### config.mk
export PLATFORM = ihp-sg13g2
export DESIGN_NAME = wb_port_arbiter_flat
export DESIGN_NICKNAME = d
export VERILOG_FILES = /design/src/rtl/wb_port_arbiter_if.sv /design/src/rtl/wb_port_arbiter.sv /design/src/flat_wrapper.sv
export SDC_FILE = /design/constraint.sdc
export NUM_CORES = 1
export LEC_CHECK = 0
export BUFFER_PORTS_ARGS = -buffer_cell sg13g2_buf_2
export CAP_MARGIN = 20
export CORE_UTILIZATION = 49
export DETAILED_ROUTE_END_ITERATION = 8
export PLACE_DENSITY = 0.87
export REMOVE_ABC_BUFFERS = 1
export SLEW_MARGIN = 20
export SYNTH_ARGS = -nofsm -noshare
export SYNTH_HDL_FRONTEND = slang
export SYNTH_SLANG_ARGS = --single-unit
### constraint.sdc
create_clock -name clk -period 2.75 [get_ports clk]
set_input_delay 0.275 -clock clk [delete_from_list [all_inputs] [get_ports clk]]
set_output_delay 0.275 -clock clk [all_outputs]
set_load 0.05 [all_outputs]
### src/rtl/wb_port_arbiter_if.sv
// Write-back port bundle: two requesters, stall, and register-file write port.
// slave = arbiter side, master = requesters/register-file side.
interface wb_port_arbiter_if #(
    parameter int DATA_W = 32,
    parameter int ADDR_W = 5
);
    logic              req0_valid;
    logic [ADDR_W-1:0] req0_rd;
    logic [DATA_W-1:0] req0_data;
    logic              req0_ready;
    logic              req1_valid;
    logic [ADDR_W-1:0] req1_rd;
    logic [DATA_W-1:0] req1_data;
    logic              req1_ready;
    logic              stall_in;
    logic              wb_en;
    logic [ADDR_W-1:0] wb_rd;
    logic [DATA_W-1:0] wb_data;
    logic              wb_sel;

    modport slave (
        input  req0_valid, req0_rd, req0_data,
        output req0_ready,
        input  req1_valid, req1_rd, req1_data,
        output req1_ready,
        input  stall_in,
        output wb_en, wb_rd, wb_data, wb_sel
    );

    modport master (
        output req0_valid, req0_rd, req0_data,
        input  req0_ready,
        output req1_valid, req1_rd, req1_data,
        input  req1_ready,
        output stall_in,
        input  wb_en, wb_rd, wb_data, wb_sel
    );
endinterface

### src/rtl/wb_port_arbiter.sv
// Round-robin arbiter of ALU (req0) and load (req1) write-backs into a
// single-entry output register feeding the register-file write port.
// Ports: clk, rst (async active-high), bus (wb_port_arbiter_if.slave).
module wb_port_arbiter #(
    parameter int DATA_W = 32,
    parameter int ADDR_W = 5
) (
    input  logic                 clk,
    input  logic                 rst,
    wb_port_arbiter_if.slave     bus
);
    typedef enum logic {EMPTY, FULL} state_t;

    state_t            state, state_nxt;
    logic [ADDR_W-1:0] rd_q;
    logic [DATA_W-1:0] data_q;
    logic              sel_q;
    logic              last_q;
    logic              can_accept;
    logic              gnt0, gnt1, gnt;

    // Entry can be taken when empty, or when the held entry drains now.
    // Gated by rst so both readies stay low during reset.
    always_comb begin
        can_accept = !rst && ((state == EMPTY) || !bus.stall_in);
        gnt0 = 1'b0;
        gnt1 = 1'b0;
        if (can_accept) begin
            if (bus.req0_valid && bus.req1_valid) begin
                gnt0 = last_q;
                gnt1 = !last_q;
            end else begin
                gnt0 = bus.req0_valid;
                gnt1 = bus.req1_valid;
            end
        end
        gnt = gnt0 | gnt1;
    end

    always_comb begin
        state_nxt = state;
        unique case (state)
            EMPTY: if (gnt) state_nxt = FULL;
            FULL:  if (!bus.stall_in && !gnt) state_nxt = EMPTY;
        endcase
    end

    always_ff @(posedge clk or posedge rst) begin
        if (rst) state <= EMPTY;
        else     state <= state_nxt;
    end

    // Payload and priority move only on a grant; idle cycles keep both.
    always_ff @(posedge clk or posedge rst) begin
        if (rst) begin
            rd_q   <= '0;
            data_q <= '0;
            sel_q  <= 1'b0;
            last_q <= 1'b1;
        end else if (gnt) begin
            rd_q   <= gnt1 ? bus.req1_rd   : bus.req0_rd;
            data_q <= gnt1 ? bus.req1_data : bus.req0_data;
            sel_q  <= gnt1;
            last_q <= gnt1;
        end
    end

    assign bus.req0_ready = gnt0;
    assign bus.req1_ready = gnt1;
    // x0 writes still occupy and drain the entry but never enable the write.
    assign bus.wb_en      = (state == FULL) && (rd_q != '0);
    assign bus.wb_rd      = rd_q;
    assign bus.wb_data    = data_q;
    assign bus.wb_sel     = sel_q;
endmodule

### src/flat_wrapper.sv
// flat-port wrapper written by rule: the top's interface ports become plain ports
module wb_port_arbiter_flat 
#(
    parameter int DATA_W = 32,
    parameter int ADDR_W = 5
)
  (clk, rst, bus_req0_valid, bus_req0_rd, bus_req0_data, bus_req0_ready, bus_req1_valid, bus_req1_rd, bus_req1_data, bus_req1_ready, bus_stall_in, bus_wb_en, bus_wb_rd, bus_wb_data, bus_wb_sel);
  wb_port_arbiter_if #(.DATA_W(DATA_W), .ADDR_W(ADDR_W)) bus_i ();
  input  logic clk;
  input  logic rst;
  input wire logic [$bits(bus_i.req0_valid)-1:0] bus_req0_valid;
  input wire logic [$bits(bus_i.req0_rd)-1:0] bus_req0_rd;
  input wire logic [$bits(bus_i.req0_data)-1:0] bus_req0_data;
  output wire logic [$bits(bus_i.req0_ready)-1:0] bus_req0_ready;
  input wire logic [$bits(bus_i.req1_valid)-1:0] bus_req1_valid;
  input wire logic [$bits(bus_i.req1_rd)-1:0] bus_req1_rd;
  input wire logic [$bits(bus_i.req1_data)-1:0] bus_req1_data;
  output wire logic [$bits(bus_i.req1_ready)-1:0] bus_req1_ready;
  input wire logic [$bits(bus_i.stall_in)-1:0] bus_stall_in;
  output wire logic [$bits(bus_i.wb_en)-1:0] bus_wb_en;
  output wire logic [$bits(bus_i.wb_rd)-1:0] bus_wb_rd;
  output wire logic [$bits(bus_i.wb_data)-1:0] bus_wb_data;
  output wire logic [$bits(bus_i.wb_sel)-1:0] bus_wb_sel;
  assign bus_i.req0_valid = bus_req0_valid;
  assign bus_i.req0_rd = bus_req0_rd;
  assign bus_i.req0_data = bus_req0_data;
  assign bus_req0_ready = bus_i.req0_ready;
  assign bus_i.req1_valid = bus_req1_valid;
  assign bus_i.req1_rd = bus_req1_rd;
  assign bus_i.req1_data = bus_req1_data;
  assign bus_req1_ready = bus_i.req1_ready;
  assign bus_i.stall_in = bus_stall_in;
  assign bus_wb_en = bus_i.wb_en;
  assign bus_wb_rd = bus_i.wb_rd;
  assign bus_wb_data = bus_i.wb_data;
  assign bus_wb_sel = bus_i.wb_sel;
  wb_port_arbiter #(.DATA_W(DATA_W), .ADDR_W(ADDR_W)) u_core (.clk(clk), .rst(rst), .bus(bus_i));
endmodule
### ihp-sg13g2_excerpts/config.mk
# Excerpt of ihp-sg13g2/config.mk
# The design's config.mk overrides what is set with ?=.
export DONT_USE_CELLS += \
sg13g2_lgcp_1 \
sg13g2_sighold \
sg13g2_slgcp_1 \
sg13g2_dfrbp_2
export IO_PLACER_V ?= Metal2
export IO_PLACER_H ?= Metal3
export MIN_ROUTING_LAYER    ?= Metal2
export MAX_ROUTING_LAYER    ?= Metal5
### ihp-sg13g2_excerpts/tech.lef
# Excerpt of ihp-sg13g2/lef/sg13g2_tech.lef
LAYER Metal2
  TYPE ROUTING ;
  DIRECTION VERTICAL ;
  PITCH 0.48 ;
  WIDTH 0.20 ;
END Metal2
LAYER Metal3
  TYPE ROUTING ;
  DIRECTION HORIZONTAL ;
  PITCH 0.42 ;
  WIDTH 0.20 ;
END Metal3
LAYER Metal4
  TYPE ROUTING ;
  DIRECTION VERTICAL ;
  PITCH 0.48 ;
  WIDTH 0.20 ;
END Metal4
LAYER Metal5
  TYPE ROUTING ;
  DIRECTION HORIZONTAL ;
  PITCH 0.42 ;
  WIDTH 0.20 ;
END Metal5
# Excerpt of ihp-sg13g2/lef/sg13g2_stdcell.lef
SITE CoreSite
  CLASS CORE ;
  SIZE 0.48 BY 3.78 ;
END CoreSite
### ihp-sg13g2_excerpts/setRC.tcl
# Excerpt of ihp-sg13g2/setRC.tcl
# Resistance in kohm and capacitance in pF, per um of wire. Final timing uses extracted values instead.
set_layer_rc -layer Metal2 -resistance 2.53519E-03 -capacitance 1.69121E-04
set_layer_rc -layer Metal3 -resistance 1.54329E-03 -capacitance 1.82832E-04
set_layer_rc -layer Metal4 -resistance 6.31424E-04 -capacitance 1.66454E-04
set_layer_rc -layer Metal5 -resistance 6.84051E-04 -capacitance 8.57431E-05
set_wire_rc -signal -resistance 2.07259E-03 -capacitance 1.73072E-04
set_wire_rc -clock -resistance 2.48603E-03 -capacitance 1.44812E-04
### ihp-sg13g2_excerpts/cells.lib
/* Excerpt of the cell library that the flow read, with its values unchanged. It holds, for a
   selection of cell families, the type with the most instances after synthesis (run 1). It also
   covers part of the worst setup path after layout (run 1). Delay tables are given for some arcs of
   that path, cut to the rows and columns near its slews and loads. Everything else is left out. */
/* ihp-sg13g2/lib/sg13g2_stdcell_typ_1p20V_25C.lib */
library (sg13g2_stdcell_typ_1p20V_25C) {
  delay_model : table_lookup;
  capacitive_load_unit (1,pf);
  leakage_power_unit : "1pW";
  time_unit : "1ns";
  voltage_unit : "1V";
  nom_temperature : 25;
  nom_voltage : 1.2;
  operating_conditions (sg13g2_stdcell_typ_1p20V_25C) {
    process : 1;
    temperature : 25;
    voltage : 1.2;
  }
  lu_table_template (TIMING_DELAY_7x7ds1) {
    variable_1 : input_net_transition;
    variable_2 : total_output_net_capacitance;
  }
  cell (sg13g2_a21oi_2) {
    area : 14.5152;
    pin (Y) {
      direction : "output";
      function : "!((A1*A2)+B1)";
      max_capacitance : 0.6;
      timing () {
        related_pin : "A1";
        timing_sense : negative_unate;
        timing_type : combinational;
        cell_rise (TIMING_DELAY_7x7ds1) {
          index_1 ("0.0186, 0.0966, 0.174");
          index_2 ("0.001, 0.0468, 0.078");
          values ( \
            "0.0426892, 0.17852, 0.269002", \
            "0.0672979, 0.210893, 0.301835", \
            "0.0802396, 0.238021, 0.330107" \
          );
        }
      }
    }
    pin (A1) {
      direction : "input";
      capacitance : 0.00581304;
    }
    pin (A2) {
      direction : "input";
      capacitance : 0.00608028;
    }
    pin (B1) {
      direction : "input";
      capacitance : 0.00564011;
    }
  }
  cell (sg13g2_a22oi_1) {
    area : 10.8486;
    cell_leakage_power : 138.865;
    pin (Y) {
      direction : "output";
      function : "!((A1*A2)+(B1*B2))";
      max_capacitance : 0.3;
    }
    pin (A1) {
      direction : "input";
      capacitance : 0.00310361;
    }
    pin (A2) {
      direction : "input";
      capacitance : 0.00309569;
    }
    pin (B1) {
      direction : "input";
      capacitance : 0.00303787;
    }
    pin (B2) {
      direction : "input";
      capacitance : 0.00301539;
    }
  }
  cell (sg13g2_buf_1) {
    area : 7.2576;
    pin (X) {
      direction : "output";
      function : "A";
      max_capacitance : 0.3;
      timing () {
        related_pin : "A";
        timing_sense : positive_unate;
        timing_type : combinational;
        cell_rise (TIMING_DELAY_7x7ds1) {
          index_1 ("0.0186, 0.0966, 0.174");
          index_2 ("0.0234, 0.039");
          values ( \
            "0.115315, 0.158891", \
            "0.149228, 0.192875", \
            "0.170779, 0.214343" \
          );
        }
      }
    }
    pin (A) {
      direction : "input";
      capacitance : 0.00226339;
    }
  }
  cell (sg13g2_buf_2) {
    area : 9.072;
    pin (X) {
      direction : "output";
      function : "A";
      max_capacitance : 0.6;
      timing () {
        related_pin : "A";
        timing_sense : positive_unate;
        timing_type : combinational;
        cell_rise (TIMING_DELAY_7x7ds1) {
          index_1 ("0.0186, 0.0966, 0.174");
          index_2 ("0.0468, 0.078");
          values ( \
            "0.126202, 0.169967", \
            "0.164723, 0.20844", \
            "0.190429, 0.234213" \
          );
        }
      }
    }
    pin (A) {
      direction : "input";
      capacitance : 0.00261926;
    }
  }
  cell (sg13g2_dfrbpq_1) {
    area : 48.9888;
    cell_leakage_power : 510.516;
    pin (Q) {
      direction : "output";
      function : "IQ";
      max_capacitance : 0.3;
      timing () {
        related_pin : "CLK";
        timing_sense : non_unate;
        timing_type : rising_edge;
        cell_fall (TIMING_DELAY_7x7ds1) {
          index_1 ("0.0186, 0.0966");
          index_2 ("0.001, 0.0234, 0.039");
          values ( \
            "0.154285, 0.209118, 0.243731", \
            "0.191894, 0.246853, 0.281603" \
          );
        }
      }
    }
    pin (CLK) {
      direction : "input";
      capacitance : 0.00276968;
    }
    pin (D) {
      direction : "input";
      capacitance : 0.00141962;
    }
    pin (RESET_B) {
      direction : "input";
      capacitance : 0.00508666;
    }
    ff (IQ,IQN) {
      clear : "RESET_B'";
      clocked_on : "CLK";
      next_state : "D";
    }
  }
  cell (sg13g2_inv_1) {
    area : 5.4432;
    cell_leakage_power : 63.0032;
    pin (Y) {
      direction : "output";
      function : "!(A)";
      max_capacitance : 0.3;
      timing () {
        related_pin : "A";
        timing_sense : negative_unate;
        timing_type : combinational;
        cell_rise (TIMING_DELAY_7x7ds1) {
          index_1 ("0.0186, 0.0966, 0.174");
          index_2 ("0.001, 0.0234, 0.039");
          values ( \
            "0.0205647, 0.0848969, 0.128137", \
            "0.0398334, 0.127379, 0.172342", \
            "0.0494593, 0.16103, 0.211237" \
          );
        }
      }
    }
    pin (A) {
      direction : "input";
      capacitance : 0.00286745;
    }
  }
  cell (sg13g2_nand2_1) {
    area : 7.2576;
    cell_leakage_power : 81.2456;
    pin (Y) {
      direction : "output";
      function : "!(A*B)";
      max_capacitance : 0.3;
    }
    pin (A) {
      direction : "input";
      capacitance : 0.00288593;
    }
    pin (B) {
      direction : "input";
      capacitance : 0.00297812;
    }
  }
  cell (sg13g2_nand3_1) {
    area : 9.072;
    pin (Y) {
      direction : "output";
      function : "!(A*B*C)";
      max_capacitance : 0.3;
      timing () {
        related_pin : "B";
        timing_sense : negative_unate;
        timing_type : combinational;
        cell_fall (TIMING_DELAY_7x7ds1) {
          index_1 ("0.0966, 0.174, 0.3294");
          index_2 ("0.001, 0.0234");
          values ( \
            "0.0793009, 0.223065", \
            "0.0964369, 0.254611", \
            "0.119542, 0.308527" \
          );
        }
      }
    }
    pin (A) {
      direction : "input";
      capacitance : 0.00287977;
    }
    pin (B) {
      direction : "input";
      capacitance : 0.00300949;
    }
    pin (C) {
      direction : "input";
      capacitance : 0.00297917;
    }
  }
}
Word-level counts from Yosys, hierarchy flattened. Cells that the tools add are included.

Multiply operators: 0. Div/mod/pow operators: 0. Reductions and logical operators: 10. Add/sub/neg operators: 0. Shift-type cells: 0. Equality and inequality tests: 0. Bitwise gates (word level): 2. Magnitude comparators: 0. Muxes and demuxes: 9.

Operators with widths (count): 32-bit two-way mux (1); 1-bit two-way mux (6); 5-bit two-way mux (1); 5-bit nonzero test (1); 1-bit logical AND (4); 1-bit zero test (4); 1-bit one-hot mux with 2 select lines (1); 1-bit logical OR (1); 1-bit NOT (1); 1-bit OR (1).

Bits of input ports: 79. Word-level logic and storage cells: 26. Bits in registers: 40. Bits in read-only memories: 0. RAM bits: 0. Output and inout port bits: 41. Memories: 0. Bits in latches: 0.

Logic depth before layout (Yosys ltp). Gate-level depths: netlist (run 1).

Depth in word-level cells: 9. Gate-level depth with buffers: 7. Gate-level depth less buffers: 5.

Worst setup path before layout (run 1). No wires, ideal clock.

Path kind: input-to-output. From: in bus_stall_in. To: out bus_req0_ready. Cell stages on the path: 3. Data required time: 2.475 ns. Arrival time: 0.788 ns. Buffers on the path: 0. Setup slack: 1.687 ns. Cell sequence: a21oi_2 nand2_1 nor2_1.

Cells in the longest elaborated chain, start to end: 4.

RTL lines: from (decl) (line flat_wrapper.sv:19) `input wire logic [$bits(bus_i.stall_in)-1:0] bus_stall_in;`; 1-bit zero test (line wb_port_arbiter.sv:25) `can_accept = !rst && ((state == EMPTY) || !bus.stall_in);`; 1-bit logical OR (line wb_port_arbiter.sv:25); 1-bit logical AND (line wb_port_arbiter.sv:25); 1-bit two-way mux (line wb_port_arbiter.sv:28) `if (can_accept) begin`; to (decl) (line flat_wrapper.sv:14) `output wire logic [$bits(bus_i.req0_ready)-1:0] bus_req0_ready;`.

Every way passes these cells.

Final worst setup path (run 1).
From: reg u_core.state. To: out bus_req1_ready.

Cells in the longest elaborated chain, start to end: 4.

RTL lines: from (decl) (line wb_port_arbiter.sv:14) `state_t state, state_nxt;`; from (signal assigned) (line wb_port_arbiter.sv:50) `else state <= state_nxt;`; 1-bit NOT (line wb_port_arbiter.sv:25); 1-bit logical OR (line wb_port_arbiter.sv:25); 1-bit logical AND (line wb_port_arbiter.sv:25); 1-bit two-way mux (line wb_port_arbiter.sv:28); to (decl) (line flat_wrapper.sv:18) `output wire logic [$bits(bus_i.req1_ready)-1:0] bus_req1_ready;`.

Every way passes these cells.

Use of the excerpt's cells after synthesis (run 1).
Instances and area: inv_1 (count 42, total area 228.6 um2); dfrbpq_1 (count 40, total area 1959.6 um2); a22oi_1 (count 38, total area 412.2 um2); nand2_1 (count 38, total area 275.8 um2); buf_1 (count 9, total area 65.3 um2); buf_2 (count 5, total area 45.4 um2); a21oi_2 (count 1, total area 14.5 um2); nand3_1 (count 1, total area 9.1 um2); other types (9) (count 47, total area 450.0 um2); all cells (count 221, total area 3460.4 um2).

Slew, load and delay along the final worst setup path (run 1). With extracted wires. A load is pins plus wire; the timer also models wire resistance, so a delay can differ from the table's value at that load.

Path kind: reg-to-output. Launch clock arrival: 0.2179 ns.

Arc by arc: dfrbpq_1 (pins CLK->Q, edges rise->fall, wire delay to the input 0.0000 ns, input transition 0.0397 ns, fanout 2, load 0.0101 pF, arc delay 0.1868 ns); a21oi_2 (pins A1->Y, edges fall->rise, wire delay to the input 0.0000 ns, input transition 0.0397 ns, fanout 4, load 0.0226 pF, arc delay 0.1144 ns); nand3_1 (pins B->Y, edges rise->fall, wire delay to the input 0.0002 ns, input transition 0.1155 ns, fanout 5, load 0.0166 pF, arc delay 0.1863 ns); inv_1 (pins A->Y, edges fall->rise, wire delay to the input 0.0002 ns, input transition 0.1617 ns, fanout 7, load 0.0300 pF, arc delay 0.1763 ns); buf_1 (pins A->X, edges rise->rise, wire delay to the input 0.0007 ns, input transition 0.1463 ns, fanout 7, load 0.0343 pF, arc delay 0.1931 ns); buf_2 (pins A->X, edges rise->rise, wire delay to the input 0.0008 ns, input transition 0.1458 ns, fanout 1, load 0.0540 pF, arc delay 0.1905 ns).

Arrival time: 1.2682 ns. Data required time: 2.4750 ns. Setup slack: 1.2068 ns.

==> results.cfg, run 1 <==
[outcome]
status = finished, final reports clean

[critical_path]
timing.rr.start = u_core.state
critPathKind = reg -> out
rr_endpoint = u_core.bus.wb_data[11]
crit_path_max_incr_delay_ns = 0.19
crit_chain = a21oi_2, nand3_1, inv_1, buf_1, buf_2
start_kind = register
arrival_ns = 1.27
required_ns = 2.48
end_kind = output pin
rrSetupSlack_ns = 1.35
critPathMaxFanout = 7
r2r_cells = 7
slowest_stage = dfrbpq_1

[yosys]
ys.warnings.count = 1
syn-cell-area_um2 = 3460
synth_top_area_share_pct = 56.6
yosysSeqAreaShare_pct = 56.6
ys_ff_latch = 40
netlist_top_cells_area = dfrbpq_1 57%, a22oi_1 12%, a21oi_1 10%
synth_cells = 221
avgSynthCellArea_um2 = 15.7
synth_cell_type_count = 17
synth_area_leader_cell = dfrbpq_1

[timing]
final_max_slew_viol_count = 0
tns_ns = 0
max_freq_mhz = 648
relSlewSlack_pct = 87.6
finalSetupViolations = 0
fin_crit_sh_pct = 56.1
tightest_slew_ns = 0.312
drv_fanout = 0
rsz0062_at_grt = false
hold_viol = 0
finalCriticalPeriod_ns = 1.54
skew_ns = 0.00253
fin_ws_ns = 1.21

[cells_and_area]
nNetsFinal = 441
fillCellCount = 326
area_growth_pct = 36.4
diodes = 0
layout_commonest_cell = buf_2
layout_common_cells = 120 x buf_2, 42 x inv_1, 40 x dfrbpq_1
drive_above_1_share_pct = 36.1

[hold_path]
hold_class = in -> reg
hold_depth = 3
hold_end = u_core.bus.wb_data[9]
hp-start = bus_req0_data[9]

[power_and_ir_drop]
comb_power_share_pct = 27.1
peakVddDrop_mv = 2.68
clockPowerShare_pct = 14.7
power.internal_mw = 1.16
p_leak_nw = 150
power.density_nw_per_um2 = 341
seqPwrFrac_pct = 58.2
switching_share_pct = 28.2
p_sw_mw = 0.454

[cts]
cts_buffers = 9
ctsHtreeMaxLevel = 3
tritoncts = built
postCtsSetupBuffers = 0
cts-hold-fix-buffers = 0
insertion_delay_ns = 0.22
cts-root-buf = buf_4
max-clock-path-buffers = 2
clk_pin_slew_ns = 0.04
cts_resized = 0
clock_sinks = 40

[floorplan]
die_y_um = 119
initial_core_util_pct = 52.2
die-area_um2 = 14200
ios = 120
fp.dieW_um = 119
core_um2 = 6630
rows = 21
taps = 0

[global_route]
grt_pass1_wl_um = 13100
overflow = 0
track_usage_pct = 8.41
first_global_vias = 2006
grt_max_degree = 9
antenna_found_initial = 0

[flow_run]
cap_violations = 0

[drt]
drt_iter0_markers = 135
via_per_inst = 5.49
routed_wl_um = 8860
metal2_length_um = 4570
drt-wirelength-per-cell_um = 24.6
dr_wl_metal3_um = 4090
firstDrtPassIters = 4
drc = 0
wl_metal4_um = 200
drtAntennaViolNets = 0
num_vias = 1975
top_layer_used = Metal4

[placement]
post-place-ws_ns = 1.21
hpwlAfterDp_um = 7450
io_buffers = 119
routabilityCongestion = 0.558
-- sequential cells by signal (all words and copies together) (netlist names) --
signal              cells
u_core.bus.wb_data     32
u_core.bus.wb_rd        5
u_core.bus.wb_sel       1
u_core.last_q           1
u_core.state            1
-- power by group through the flow --
stage / sequential, mW / clock (mW) / combinational (mW)
2_1_floorplan: 1.11 / 0 / 0.122
3_3_place_gp: 0.942 / 0 / 0.431
3_5_place_dp: 0.944 / 0 / 0.441
4_1_cts: 0.939 / 0.243 / 0.440
5_1_grt: 0.947 / 0.265 / 0.467
6_report: 0.938 / 0.236 / 0.437
-- synth_stat cells (all sizes together) --
cell and number:
nand2b 1, nor2 1, o21ai 2, nand2 38, nand3 1, buf 16, inv 42, dfrbpq 40
and2 1, a21o 1, nor4 1, a21oi 39, a22oi 38
-- how the worst max path moves through the flow --
stage                     cells after the start                      to  slack [ns]         start
after global routing                          5          bus_req1_ready        1.07  u_core.state
after global placement                        8   u_core.bus.wb_data[5]        1.29  bus_stall_in
after CTS                                     5          bus_req1_ready        1.19  u_core.state
after floorplan                               5  u_core.bus.wb_data[28]        0.26  bus_stall_in
after detailed placement                      8  u_core.bus.wb_data[11]        1.21  bus_stall_in
final                                         5          bus_req1_ready        1.21  u_core.state
-- cell type report --
class	instances	area [um2]	area share, %
Multi-Input combinational cell	123	1120	23.8
Clock buffer	9	131	2.77
Sequential cell	40	1960	41.5
Inverter	42	229	4.84
Timing Repair Buffer	146	1280	27.1
-- per-stage QoR --
step / hold slack (ns) / instance area (um2) / std cells / total power [mW] / utilization, %
2_1_floorplan: 0.281 / 3310 / 205 / 1.23 / -
3_3_place_gp: 0.283 / 4590 / 351 / 1.37 / 69.2
3_5_place_dp: 0.289 / 4590 / 351 / 1.38 / 69.2
4_1_cts: 0.211 / 4720 / 360 / 1.62 / 71.2
5_1_grt: 0.201 / 4720 / 360 / 1.68 / 71.2
6_report: 0.222 / 4720 / 360 / 1.61 / 71.2
-- worst max-delay path, delay by kind of cell, from the launching register on --
family                 cells  cell delay [ns]
flip-flops                 1             0.19
AO/OA/AOI/OAI              1             0.11
AND/OR/NAND/NOR            1             0.19
buffers and inverters      3             0.56
-- kinds of logic (layout without fill, tap and decap cells) --
logic type / Yosys count / in the layout / share of synthesized area, %
buf+inv: 58 / 197 / 10.9
simple gates: 43 / 43 / 9.28
flops: 40 / 40 / 56.6
compound gates: 80 / 80 / 23.2
-- routing by layer --
metal | vias up | GRT usage (%)
Metal5 | - | 0
Metal1 | 1046 | -
Metal4 | 0 | 0
Metal3 | 51 | 13.7
Metal2 | 878 | 20.8
No activity file was read; power rests on OpenSTA's default activity.
==> inputs of run 2 (changes only) <==
--- a/config.mk
+++ b/config.mk
@@ -7,9 +7,9 @@
 export LEC_CHECK = 0
 export BUFFER_PORTS_ARGS = -buffer_cell sg13g2_buf_2
 export CAP_MARGIN = 20
-export CORE_UTILIZATION = 49
+export CORE_UTILIZATION = 41
 export DETAILED_ROUTE_END_ITERATION = 8
-export PLACE_DENSITY = 0.87
+export PLACE_DENSITY = 0.77
 export REMOVE_ABC_BUFFERS = 1
 export SLEW_MARGIN = 20
 export SYNTH_ARGS = -nofsm -noshare
==> constraint.sdc (replaced) <==
create_clock -name clk -period 1.4 [get_ports clk]
set_input_delay 0.14 -clock clk [delete_from_list [all_inputs] [get_ports clk]]
set_output_delay 0.14 -clock clk [all_outputs]
set_load 0.05 [all_outputs]
==> run 2 against run 1 <==
Combinational power grew 100%. Non-clock buffer count grew 7. Register-to-register slack lost 1.2 ns. Via count grew 1.1%. Sequential share of layout area shrank 0.61 points. Routed wire length grew 4.2%. Clock-buffer cell count is the same. Worst setup slack lost 1.0 ns. Clock power grew 100%. First-iteration DRC count shrank 35%. Die area grew 14%.
==> results.cfg, run 2 (same netlist as run 1, synthesis figures left out) <==
[timing]
max_freq_mhz = 807
drv_fanout = 0
fin_crit_sh_pct = 88.5
final_max_slew_viol_count = 0
tns_ns = 0
hold_viol = 0
relSlewSlack_pct = 90.7
finalSetupViolations = 0
rsz0062_at_grt = false
tightest_slew_ns = 0.234
skew_ns = 0.00348
finalCriticalPeriod_ns = 1.24

[flow_run]
cap_violations = 0

[cells_and_area]
final_util_pct = 60.4
fillCellCount = 432
layout_common_cells = 121 x buf_2, 41 x inv_1, 40 x dfrbpq_1
layout_commonest_cell = buf_2
area_growth_pct = 38.4
largest_reg_flops = 32
seq_area_um2 = 1960
final_cells = 367
multi_input_area_um2 = 1120
nNetsFinal = 448
drive_above_1_share_pct = 36.2
diodes = 0

[drt]
routed_wl_um = 9230
drt_iter0_markers = 88
firstDrtPassIters = 4
drt-wirelength-per-cell_um = 25.2
drtAntennaViolNets = 0
via_per_inst = 5.44
drc = 0
num_vias = 1996

[cts]
tritoncts = built
clk_pin_slew_ns = 0.04
cts-root-buf = buf_4
insertion_delay_ns = 0.22
max-clock-path-buffers = 2
clock_sinks = 40
cts-hold-fix-buffers = 0
ctsHtreeMaxLevel = 3
postCtsSetupBuffers = 0
cts_buffers = 9
cts_resized = 0

[global_route]
grt_pass1_wl_um = 13700
overflow = 0
antenna_found_initial = 0
grt_max_degree = 9
first_global_vias = 2097
track_usage_pct = 7.96

[floorplan]
die_y_um = 127
die-area_um2 = 16100
initial_core_util_pct = 43.7
rows = 23
taps = 0
ios = 120
fp.dieW_um = 127
core_um2 = 7930

[power_and_ir_drop]
peakVddDrop_mv = 7.61
p_leak_nw = 227
finalPower_mw = 3.19
power.density_nw_per_um2 = 667

[critical_path]
end_kind = register
required_ns = 1.48
slowest_stage = dfrbpq_1
critPathKind = reg -> reg
crit_chain = a21oi_2, nand3_1, buf_1, buf_1, buf_1, nand2_1, a22oi_1
crit_path_max_incr_delay_ns = 0.20
critPathBufInv = 3
startpoint = u_core.state
crit_top_cell = buf_1
crit_family = buffers and inverters
start_kind = register
arrival_ns = 1.32
timing.rr.start = u_core.state
critPathMaxFanout = 8

[placement]
io_buffers = 119
routabilityCongestion = 0.534
placedCellCount = 358
hpwlAfterDp_um = 7690

[hold_path]
hp-start = bus_req0_data[0]
hold_class = in -> reg

[outcome]
status = finished, final reports clean
## run 2: cell types whose count changed in the layout (fill, tap and decap cells not counted), sizes merged
| cell | delta |
|---|---|
| buf | +7 |
## run 2: per-layer routing
layer   wire, um  track usage [%]  part of all wire [%]  vias up
Metal1         -                -                     -     1066
Metal2      5010             20.5                    54      882
Metal3      4070             12.3                    44       44
Metal4       148                0                   1.6        4
Metal5        11                0                  0.12        -
## run 2: cell type report
type	count	area share [%]
clock buffers	9	2.73
inverters	42	4.81
multi-input cells	123	23.5
flip-flops and latches	40	40.9
repair buffers	153	28.1
## run 2: worst reg2reg max path, stage by stage, from the launching register on
cell      delay, ns
dfrbpq_1       0.20
a21oi_2        0.09
nand3_1        0.08
buf_1          0.16
buf_1          0.18
buf_1          0.20
nand2_1        0.09
a22oi_1        0.10
## run 2: report_power, final
group	internal (mW)	total [mW]	switching [mW]
Sequential	1.77	1.84	0.0708
Clock	0.235	0.480	0.245
Combinational	0.279	0.876	0.597
## run 2: per-stage QoR
stage | hold WS (ns) | area (um2) | setup WS [ns]
final | 0.0825 | 4790 | 0.161
after CTS | 0.0718 | 4790 | 0.0444
after detailed placement | 0.288 | 4660 | 0.167
after floorplan | 0.239 | 3310 | -0.981
after global routing | 0.0637 | 4790 | 0.0258
after global placement | 0.283 | 4660 | 0.253
## run 2: final timing paths
| path | endpoint | slack (ns) | cells past startpoint |
|---|---|---|---|
| setup / recovery | u_core.bus.wb_data[30] | 0.16 | 7 |
| hold / removal | u_core.bus.wb_data[0] | 0.08 | 3 |
| setup reg to reg | u_core.bus.wb_data[30] | 0.16 | 7 |
| hold reg to reg | u_core.bus.wb_data[13] | 0.30 | 2 |
| max in group asynchronous | u_core.bus.wb_data[30] | 0.80 | 3 |
| min in group asynchronous | u_core.state | 0.29 | 2 |
==> inputs of run 3 (changes only) <==
--- a/config.mk
+++ b/config.mk
@@ -7,6 +7,7 @@
 export LEC_CHECK = 0
 export BUFFER_PORTS_ARGS = -buffer_cell sg13g2_buf_2
 export CAP_MARGIN = 20
+export CORE_ASPECT_RATIO = 1.4
 export CORE_UTILIZATION = 41
 export DETAILED_ROUTE_END_ITERATION = 8
 export PLACE_DENSITY = 0.77
==> run 3 against run 2 <==
Critical path depth is 2 lower. Global-route usage fell by 0.20 points. First-iteration DRC count is 8.0% higher. Via count is 3.3% lower. Sequential share of layout area down 0.15 points. Clock skew grew 0.0025 ns. Total power is essentially flat.
==> results.cfg, run 3 (same netlist as run 1, synthesis figures left out) <==
[hold_path]
hold_class = in -> reg

[global_route]
grt_use_metal2_pct = 21.4
busiest_layer = Metal2
first_global_vias = 2007
grt_pass1_wl_um = 13200
grt_max_degree = 9
grt_use_metal3_pct = 11.0
overflow = 0
metal4_usage_pct = 0
antenna_found_initial = 0
track_usage_pct = 7.76

[critical_path]
required_ns = 1.26
arrival_ns = 1.11
critPathKind = reg -> out
end_kind = output pin
critPathMaxFanout = 8
start_kind = register

[outcome]
status = finished, final reports clean

[floorplan]
initial_core_util_pct = 42.3
rows = 28
taps = 0
ios = 120
core_um2 = 8180
die_y_um = 144
fp.dieW_um = 113
die-area_um2 = 16200

[flow_run]
cap_violations = 0

[timing]
fin_crit_sh_pct = 89.6
hold_viol = 0
finalCriticalPeriod_ns = 1.25
tightest_slew_ns = 0.219
final_max_slew_viol_count = 0
fin_ws_ns = 0.146
rsz0062_at_grt = false
finalSetupViolations = 0
max_freq_mhz = 797
skew_ns = 0.00594
relSlewSlack_pct = 91.3
drv_fanout = 0

[power_and_ir_drop]
peakVddDrop_mv = 5.56
power.density_nw_per_um2 = 664
p_leak_nw = 241

[placement]
io_buffers = 119
placedCellCount = 355
post-place-ws_ns = 0.209
routabilityCongestion = 0.540
hpwlAfterDp_um = 7520

[drt]
drt-wirelength-per-cell_um = 24.7
routed_wl_um = 8990
firstDrtPassIters = 4
drt_iter0_markers = 95
via_per_inst = 5.30
drtAntennaViolNets = 0
drc = 0
num_vias = 1931

[cells_and_area]
multi_input_area_um2 = 1120
area_growth_pct = 38.9
largest_reg_flops = 32
layout_commonest_cell = buf_2
nNetsFinal = 445
seq_area_um2 = 1960
final_cells = 364
drive_above_1_share_pct = 39.6
layout_common_cells = 130 x buf_2, 41 x inv_1, 40 x dfrbpq_1
diodes = 0
fillCellCount = 459

[cts]
cts-hold-fix-buffers = 0
insertion_delay_ns = 0.22
max-clock-path-buffers = 2
cts_buffers = 9
ctsHtreeMaxLevel = 3
cts_resized = 0
postCtsSetupBuffers = 0
clock_sinks = 40
clk_pin_slew_ns = 0.04
tritoncts = built
cts-root-buf = buf_4
-- run 3: changes by cell type in the layout (fill, tap and decap cells not counted) --
cell / delta
buf_8: +1
buf_2: +9
buf_4: +1
buf_1: -14
-- run 3: final timing paths --
kind	from	end	slack, ns	depth (start not counted)
max reg2reg	u_core.state	u_core.bus.wb_data[14]	0.29	7
max	u_core.state	bus_req1_ready	0.15	5
min in group asynchronous	rst	u_core.bus.wb_sel	0.30	2
min	bus_req0_data[28]	u_core.bus.wb_data[28]	0.08	3
min reg2reg	u_core.bus.wb_data[10]	u_core.bus.wb_data[10]	0.29	2
max in group asynchronous	rst	u_core.bus.wb_data[25]	0.74	4
-- run 3: final cells by class --
class / instances / area share (%)
inverters: 42 / 4.79
repair buffers: 150 / 28.4
flip-flops and latches: 40 / 40.7
clock buffers: 9 / 2.72
multi-input cells: 123 / 23.4
-- run 3: report_power, final --
group / switching, mW / total [mW] / internal, mW
Clock: 0.243 / 0.479 / 0.235
Sequential: 0.0672 / 1.83 / 1.77
Combinational: 0.595 / 0.880 / 0.285
Total: 0.906 / 3.19 / 2.29
-- run 3: stage by stage --
| stage | power [mW] | cell area [um2] | util, % | hold WS, ns | TNS (ns) |
|---|---|---|---|---|---|
| 2_1_floorplan | 2.42 | 3310 | - | 0.239 | -37.87 |
| 3_3_place_gp | 2.72 | 4680 | 57.2 | 0.284 | 0 |
| 3_5_place_dp | 2.73 | 4680 | 57.2 | 0.287 | 0 |
| 4_1_cts | 3.21 | 4810 | 58.8 | 0.0703 | 0 |
| 5_1_grt | 3.32 | 4810 | 58.8 | 0.0579 | 0 |
| 6_report | 3.19 | 4810 | 58.8 | 0.0782 | 0 |
-- run 3: worst max-delay path: stages (launching register included) --
cell and delay, ns:
dfrbpq_1 0.19, a21oi_2 0.10, nand3_1 0.16, inv_2 0.12
buf_2 0.15, buf_2 0.17
-- run 3: layer usage --
metal / vias up / wire length [um] / part of all wire [%]
Metal1: 1060 / - / -
Metal2: 846 / 5310 / 59
Metal3: 25 / 3570 / 40
Metal4: 0 / 111 / 1.2
Metal5: - / 0 / 0
